$ cat config.mk
export PLATFORM = asap7
export DESIGN_NAME = pcileech_fake_eth_tx_queue
export DESIGN_NICKNAME = d
export VERILOG_FILES = /design/src/rtl/pcileech_fake_eth_tx_queue.sv
export SDC_FILE = /design/constraint.sdc
export NUM_CORES = 1
export LEC_CHECK = 0
export ABC_AREA = 1
export BUFFER_PORTS_ARGS = -buffer_cell BUFx2_ASAP7_75t_R
export CORE_MARGIN = 1
export CORE_UTILIZATION = 40
export CORNER = TC
export DETAILED_ROUTE_END_ITERATION = 16
export GPL_TIMING_DRIVEN = 0
export PLACE_DENSITY_LB_ADDON = 0.08
export SETUP_SLACK_MARGIN = 15.0
export SYNTH_ARGS = -nofsm -noshare
export SYNTH_HDL_FRONTEND = slang
export SYNTH_SLANG_ARGS = --single-unit
export TNS_END_PERCENT = 50
$ cat constraint.sdc
# times in ps, capacitances in fF
create_clock -name clk -period 950 [get_ports clk]
set_input_delay 190 -clock clk [delete_from_list [all_inputs] [get_ports clk]]
set_output_delay 190 -clock clk [all_outputs]
set_load 1 [all_outputs]
$ cat src/rtl/pcileech_fake_eth_tx_queue.sv
// Transmit queue behind the fake Ethernet BAR: TX_DATA pushes, TX_CTRL commit/flush, paced wire drain.
// Optional loopback port enabled by PCILEECH_FAKE_ETH_TX_LOOPBACK_EN (tied to zero when undefined).
module pcileech_fake_eth_tx_queue #(
   parameter int DEPTH_LOG2 = 4,
   parameter int DRAIN_DIV  = 4,
   parameter int IFG_CYCLES = 12
) (
   input  logic                  clk,
   input  logic                  rst_n,
   input  logic [31:0]           wr_addr,
   input  logic [3:0]            wr_be,
   input  logic [31:0]           wr_data,
   input  logic                  wr_valid,
   output logic [DEPTH_LOG2:0]   tx_level,
   output logic [7:0]            tx_pending,
   output logic [31:0]           tx_frames,
   output logic                  tx_overflow,
   output logic                  tx_busy,
   output logic                  tx_done,
   output logic [31:0]           lb_data,
   output logic                  lb_last,
   output logic                  lb_valid
);

   localparam int DEPTH = 1 << DEPTH_LOG2;
   localparam int DIV_W = (DRAIN_DIV > 1) ? $clog2(DRAIN_DIV) : 1;
   localparam int GAP_W = (IFG_CYCLES > 1) ? $clog2(IFG_CYCLES) : 1;

   localparam logic [DEPTH_LOG2:0]   LVL_FULL  = (DEPTH_LOG2 + 1)'(DEPTH);
   localparam logic [DEPTH_LOG2:0]   LVL_ZERO  = {(DEPTH_LOG2 + 1){1'b0}};
   localparam logic [DEPTH_LOG2-1:0] PTR_ZERO  = {DEPTH_LOG2{1'b0}};
   localparam logic [DEPTH_LOG2-1:0] PTR_ONE   = DEPTH_LOG2'(1);
   localparam logic [DIV_W-1:0]      DIV_ZERO  = {DIV_W{1'b0}};
   localparam logic [DIV_W-1:0]      DIV_ONE   = DIV_W'(1);
   localparam logic [DIV_W-1:0]      DIV_LAST  = DIV_W'(DRAIN_DIV - 1);
   localparam logic [GAP_W-1:0]      GAP_ZERO  = {GAP_W{1'b0}};
   localparam logic [GAP_W-1:0]      GAP_ONE   = GAP_W'(1);
   localparam logic [GAP_W-1:0]      GAP_LAST  = GAP_W'(IFG_CYCLES - 1);
   localparam logic [31:0]           ADDR_DATA = 32'h0000_0008;
   localparam logic [31:0]           ADDR_CTRL = 32'h0000_000C;

   typedef enum logic [1:0] {
      ST_IDLE  = 2'd0,
      ST_DRAIN = 2'd1,
      ST_GAP   = 2'd2
   } state_t;

   logic [32:0]           mem_r [DEPTH];
   logic [DEPTH_LOG2-1:0] wr_ptr_r;
   logic [DEPTH_LOG2-1:0] rd_ptr_r;
   logic [DEPTH_LOG2:0]   level_r;
   logic [DEPTH_LOG2:0]   uncomm_r;
   logic [7:0]            pending_r;
   logic [31:0]           frames_r;
   logic                  ovf_r;
   state_t                state_r;
   logic [DIV_W-1:0]      div_cnt_r;
   logic [GAP_W-1:0]      gap_cnt_r;
   logic                  done_r;
   logic                  busy_r;

   logic data_wr_s;
   logic ctrl_wr_s;
   logic flush_s;
   logic clr_ovf_s;
   logic commit_ok_s;
   logic pop_s;
   logic last_pop_s;
   logic full_s;
   logic push_s;
   logic drop_s;

   // Write decode and FIFO handshake qualifiers; FLUSH outranks COMMIT and any pop.
   always_comb begin
      data_wr_s   = wr_valid && (wr_addr == ADDR_DATA) && (wr_be == 4'hF);
      ctrl_wr_s   = wr_valid && (wr_addr == ADDR_CTRL) && wr_be[0];
      flush_s     = ctrl_wr_s && wr_data[1];
      clr_ovf_s   = ctrl_wr_s && wr_data[2];
      commit_ok_s = ctrl_wr_s && wr_data[0] && !flush_s &&
                    (uncomm_r != LVL_ZERO) && (pending_r != 8'hFF);
      pop_s       = (state_r == ST_DRAIN) && (div_cnt_r == DIV_LAST) &&
                    (level_r != LVL_ZERO) && !flush_s;
      last_pop_s  = pop_s && mem_r[rd_ptr_r][32];
      full_s      = (level_r == LVL_FULL) && !pop_s;
      push_s      = data_wr_s && !full_s;
      drop_s      = data_wr_s && full_s;
   end

   // FIFO storage; a commit marks the most recently pushed entry as end-of-frame.
   always_ff @(posedge clk) begin
      if (push_s) begin
         mem_r[wr_ptr_r] <= {1'b0, wr_data};
      end else if (commit_ok_s) begin
         mem_r[wr_ptr_r - PTR_ONE][32] <= 1'b1;
      end
   end

   // Pointers, occupancy, frame bookkeeping and the sticky overflow flag.
   always_ff @(posedge clk or negedge rst_n) begin
      if (!rst_n) begin
         wr_ptr_r  <= PTR_ZERO;
         rd_ptr_r  <= PTR_ZERO;
         level_r   <= LVL_ZERO;
         uncomm_r  <= LVL_ZERO;
         pending_r <= 8'd0;
         frames_r  <= 32'd0;
         ovf_r     <= 1'b0;
      end else begin
         if (flush_s) begin
            wr_ptr_r  <= PTR_ZERO;
            rd_ptr_r  <= PTR_ZERO;
            level_r   <= LVL_ZERO;
            uncomm_r  <= LVL_ZERO;
            pending_r <= 8'd0;
         end else begin
            if (push_s) begin
               wr_ptr_r <= wr_ptr_r + PTR_ONE;
            end
            if (pop_s) begin
               rd_ptr_r <= rd_ptr_r + PTR_ONE;
            end
            level_r <= level_r + {{DEPTH_LOG2{1'b0}}, push_s} - {{DEPTH_LOG2{1'b0}}, pop_s};
            if (commit_ok_s) begin
               uncomm_r <= LVL_ZERO;
            end else if (push_s) begin
               uncomm_r <= uncomm_r + {{DEPTH_LOG2{1'b0}}, 1'b1};
            end
            pending_r <= pending_r + {7'd0, commit_ok_s} - {7'd0, last_pop_s};
         end
         if (drop_s) begin
            ovf_r <= 1'b1;
         end else if (clr_ovf_s) begin
            ovf_r <= 1'b0;
         end
         if (last_pop_s) begin
            frames_r <= frames_r + 32'd1;
         end
      end
   end

   // Wire emulation FSM: paced drain of committed frames followed by the inter-frame gap.
   always_ff @(posedge clk or negedge rst_n) begin
      if (!rst_n) begin
         state_r   <= ST_IDLE;
         div_cnt_r <= DIV_ZERO;
         gap_cnt_r <= GAP_ZERO;
         done_r    <= 1'b0;
         busy_r    <= 1'b0;
      end else if (flush_s) begin
         state_r   <= ST_IDLE;
         div_cnt_r <= DIV_ZERO;
         gap_cnt_r <= GAP_ZERO;
         done_r    <= 1'b0;
         busy_r    <= 1'b0;
      end else begin
         done_r <= last_pop_s;
         case (state_r)
            ST_IDLE: begin
               // Reacting to the commit strobe directly puts DRAIN one clock after the write.
               if ((pending_r != 8'd0) || commit_ok_s) begin
                  state_r   <= ST_DRAIN;
                  div_cnt_r <= DIV_ZERO;
                  busy_r    <= 1'b1;
               end else begin
                  busy_r    <= 1'b0;
               end
            end
            ST_DRAIN: begin
               busy_r <= 1'b1;
               if (div_cnt_r == DIV_LAST) begin
                  div_cnt_r <= DIV_ZERO;
                  if (last_pop_s) begin
                     state_r   <= ST_GAP;
                     gap_cnt_r <= GAP_ZERO;
                  end
               end else begin
                  div_cnt_r <= div_cnt_r + DIV_ONE;
               end
            end
            ST_GAP: begin
               if (gap_cnt_r == GAP_LAST) begin
                  state_r <= ST_IDLE;
                  busy_r  <= 1'b0;
               end else begin
                  gap_cnt_r <= gap_cnt_r + GAP_ONE;
                  busy_r    <= 1'b1;
               end
            end
            default: begin
               state_r   <= ST_IDLE;
               div_cnt_r <= DIV_ZERO;
               gap_cnt_r <= GAP_ZERO;
               busy_r    <= 1'b0;
            end
         endcase
      end
   end

`ifdef PCILEECH_FAKE_ETH_TX_LOOPBACK_EN
   logic [31:0] lb_data_r;
   logic        lb_last_r;
   logic        lb_valid_r;

   // Loopback copy of each drained word, presented one clock after its pop.
   always_ff @(posedge clk or negedge rst_n) begin
      if (!rst_n) begin
         lb_data_r  <= 32'd0;
         lb_last_r  <= 1'b0;
         lb_valid_r <= 1'b0;
      end else begin
         lb_valid_r <= pop_s;
         if (pop_s) begin
            lb_data_r <= mem_r[rd_ptr_r][31:0];
            lb_last_r <= mem_r[rd_ptr_r][32];
         end
      end
   end

   assign lb_data  = lb_data_r;
   assign lb_last  = lb_last_r;
   assign lb_valid = lb_valid_r;
`else
   assign lb_data  = 32'd0;
   assign lb_last  = 1'b0;
   assign lb_valid = 1'b0;
`endif

   assign tx_level    = level_r;
   assign tx_pending  = pending_r;
   assign tx_frames   = frames_r;
   assign tx_overflow = ovf_r;
   assign tx_busy     = busy_r;
   assign tx_done     = done_r;

endmodule

==> out/metrics.yaml <==
place_inst: 960
clkPwrFrac: 0.373
hold_violations: 0
grt_usage: 0.0734
cts-resized-gates: 0
postCtsSetupBuffers: 0
wl_um: 1650
detail-route-antenna-nets: 0
peakVddDrop_mv: 0.762
combinationalPowerShare: 0.163
instances_no_fill: 978
grt_pass1_wl_um: 2680
path_clk_slew_ps: 28
whs_ps: 52.7
fp.dieH_um: 16.6
worst_hold_path.num_cells: 1
fillers: 1158
cts_buffer_depth: 2
gp_congestion: 0.558
syn_area_per_cell_um2: 0.128
root_buffer: "BUFx4"
vias_per_cell: 6.06
crit_path_end: "tx_level[3]"
layout_worst_path_cycle_share: 0.609
firstDrtPassIters: 4
r2r-end: "tx_level[3]"
die_area_um2: 275
slowest_stage: "FAx1"
tightest_slew_ps: 105
p_sw_mw: 0.0577
intPower_mw: 0.119
setup-violations-final: 0
diodes: 0
crit_start: "wr_addr[18]"
timing.rr.start: "tx_level[1]"
critical_path_peak_fanout: 7
rows: 53
synth_warnings: 1
nNetsFinal: 940
ys_seq_elements: 85
cp-start-kind: "input port"
area_growth_syn_to_layout_pct: 19.2
clk_latency_ps: 67
multiInputGateArea_um2: 45.8
status: "finished, final reports clean"
die_x_um: 16.6
synth_flop_cell: "DFFASRHQNx1"
async_reset_ff_frac: 0.812
pin_count: 153
post_drt_wl_per_cell_um: 1.69
initial_core_util: 0.409
power_frac_seq: 0.464
r2r_setup_slack_ps: 441
cts_buffers: 9
syn-cell-area_um2: 85.1
end_kind: "flip-flop"
syn_inst: 664
maxSlewViolCount: 0
tns_ps: 0
fmax_mhz: 1730
cts_tree: "done"
layout-drive-gt1-share: 0.339
leakage_nw: 93.6
maxCapViolCount: 0
grt_max_degree: 70
ys_seq_area_frac: 0.362
coreArea_um2: 208
hp-start: "mem_r[7][32]"
arrival_ps: 627
rsz0062_at_grt: "false"
layout_commonest_cell: "BUFx2"
cts_sinks: 85
portBuffers: 89
r2r_cells: 14
fin_worst_skew_ps: 4.90
dp_hpwl_um: 1300
crit_path_max_incr_delay_ps: 42
grt_overflow: 0
worstPathRequired_ps: 999
final_cell_mix: "BUFx2 (127), INVx1 (97), NOR2x1 (82)"
drtIter0Drc: 73
p_per_area_nw_per_um2: 1750
ff_latch_area_um2: 30.8
htreeDepth: 3
synth_cell_types: 41
drc: 0
hold_buffers: 0
via_count: 5931
critPathKind: "input port to flip-flop"
worstPathCellList: "BUFx2 > NOR2x1 > NAND2x1 > NOR2x1 > NAND2x2 > NOR2x2 > AOI21x1 > NAND3x2 > AND2x4 > NOR2x1 > AO21x1 > AND2x2 > FAx1 > INVx1 > AND2x2 > AO21x1 > XOR2x2 > AND2x2"
finalCriticalPeriod_ps: 579
grt_pass1_vias: 5673
min_path_type: "flip-flop to flip-flop"
p_sw_frac: 0.326
relSlewSlack: 0.671
-- state kept, by name (all words and copies together) (netlist names) --
register,count
div_cnt_r,2
gap_cnt_r,4
mem_r,16
rd_ptr_r,4
state_r,2
tx_busy,1
tx_done,1
tx_frames,32
tx_level,5
tx_overflow,1
tx_pending,8
uncomm_r,5
wr_ptr_r,4
-- stage by stage --
step	instance area (um2)	util	worst slack, ps	power, mW
finish	101	0.488	371	0.177
global route	101	0.488	359	0.184
CTS	101	0.485	376	0.178
detailed placement	99.1	0.477	306	0.113
global placement	99.1	0.477	311	0.113
floorplan	89.5	-	360	0.105
-- synth_stat cells, types with 2 or more instances --
library cell,number,area [um2]
NAND2x1,52,4.55
OA21x2,23,2.35
XOR2x2,35,5.61
AOI21x1,11,1.28
DFFASRHQNx1,69,26.2
AND5x1,4,0.467
INVx3,4,0.292
NAND3x1,4,0.642
NAND2x2,5,0.729
NAND3x2,5,1.46
OR4x1,4,0.408
OAI21x1,37,4.32
AND4x1,9,0.919
OA211x2,2,0.233
AND3x1,29,2.54
AO21x1,31,2.71
FAx1,2,0.408
OAI22x1,2,0.292
INVx1,97,4.24
AO22x1,2,0.262
NOR2x1,82,7.17
NOR2x2,12,1.75
AND2x4,2,0.292
DFFHQNx1,16,4.67
BUFx2,39,2.84
OR2x2,2,0.175
OR3x1,8,0.700
INVx2,11,0.642
NOR3x1,11,1.76
AND2x2,39,3.41
BUFx3,2,0.175
XNOR2x2,4,0.642
-- power by group through the flow --
stage | registers, mW | clock network (mW) | logic (mW)
global route | 0.0823 | 0.0710 | 0.0306
finish | 0.0822 | 0.0661 | 0.0289
floorplan | 0.0850 | 0 | 0.0201
detailed placement | 0.0853 | 0 | 0.0278
CTS | 0.0823 | 0.0679 | 0.0279
global placement | 0.0852 | 0 | 0.0276
-- cells by family (layout without fill, tap and decap cells) --
logic type / count (synthesis) / after routing / share of synthesized area
simple gates: 271 / 271 / 0.321
buf+inv: 155 / 262 / 0.0986
compound gates: 110 / 110 / 0.138
flops: 85 / 85 / 0.362
xor+xnor: 39 / 39 / 0.0735
fa+ha+maj: 2 / 2 / 0.00480
other cells: 2 / 103 / 0.00103
-- final cells by class --
type | instances | share of cell area
Tap cell | 106 | 0.0305
Timing Repair Buffer | 91 | 0.0705
Buffer | 41 | 0.0298
Sequential cell | 85 | 0.304
Multi-Input combinational cell | 422 | 0.451
Clock buffer | 10 | 0.0111
Inverter | 114 | 0.0529
Clock inverter | 6 | 0.00546
Tie cell | 103 | 0.0444
-- critical path, delay by kind of cell --
family,cells,cell delay [ps]
xor+xnor,1,32
simple gates,11,244
buf+inv,2,31
fa+ha+maj,1,42
compound gates,3,82
-- how the worst min path moves through the flow --
stage / end / slack [ps]
2_1_floorplan: mem_r[7][32] / 52
3_3_place_gp: mem_r[7][32] / 54
3_5_place_dp: mem_r[7][32] / 54
4_1_cts: mem_r[7][32] / 53
5_1_grt: mem_r[7][32] / 54
6_report: mem_r[7][32] / 53
-- per-layer routing --
layer / wire [um] / up-vias / GRT usage
M1: - / 2355 / -
M7: 0 / - / 0
M4: 89 / 78 / 0.0180
M3: 837 / 255 / 0.151
M6: 0 / 0 / 0
M2: 656 / 3243 / 0.162
M5: 68 / 0 / 0.0264
(Power assumes the default switching activity.)
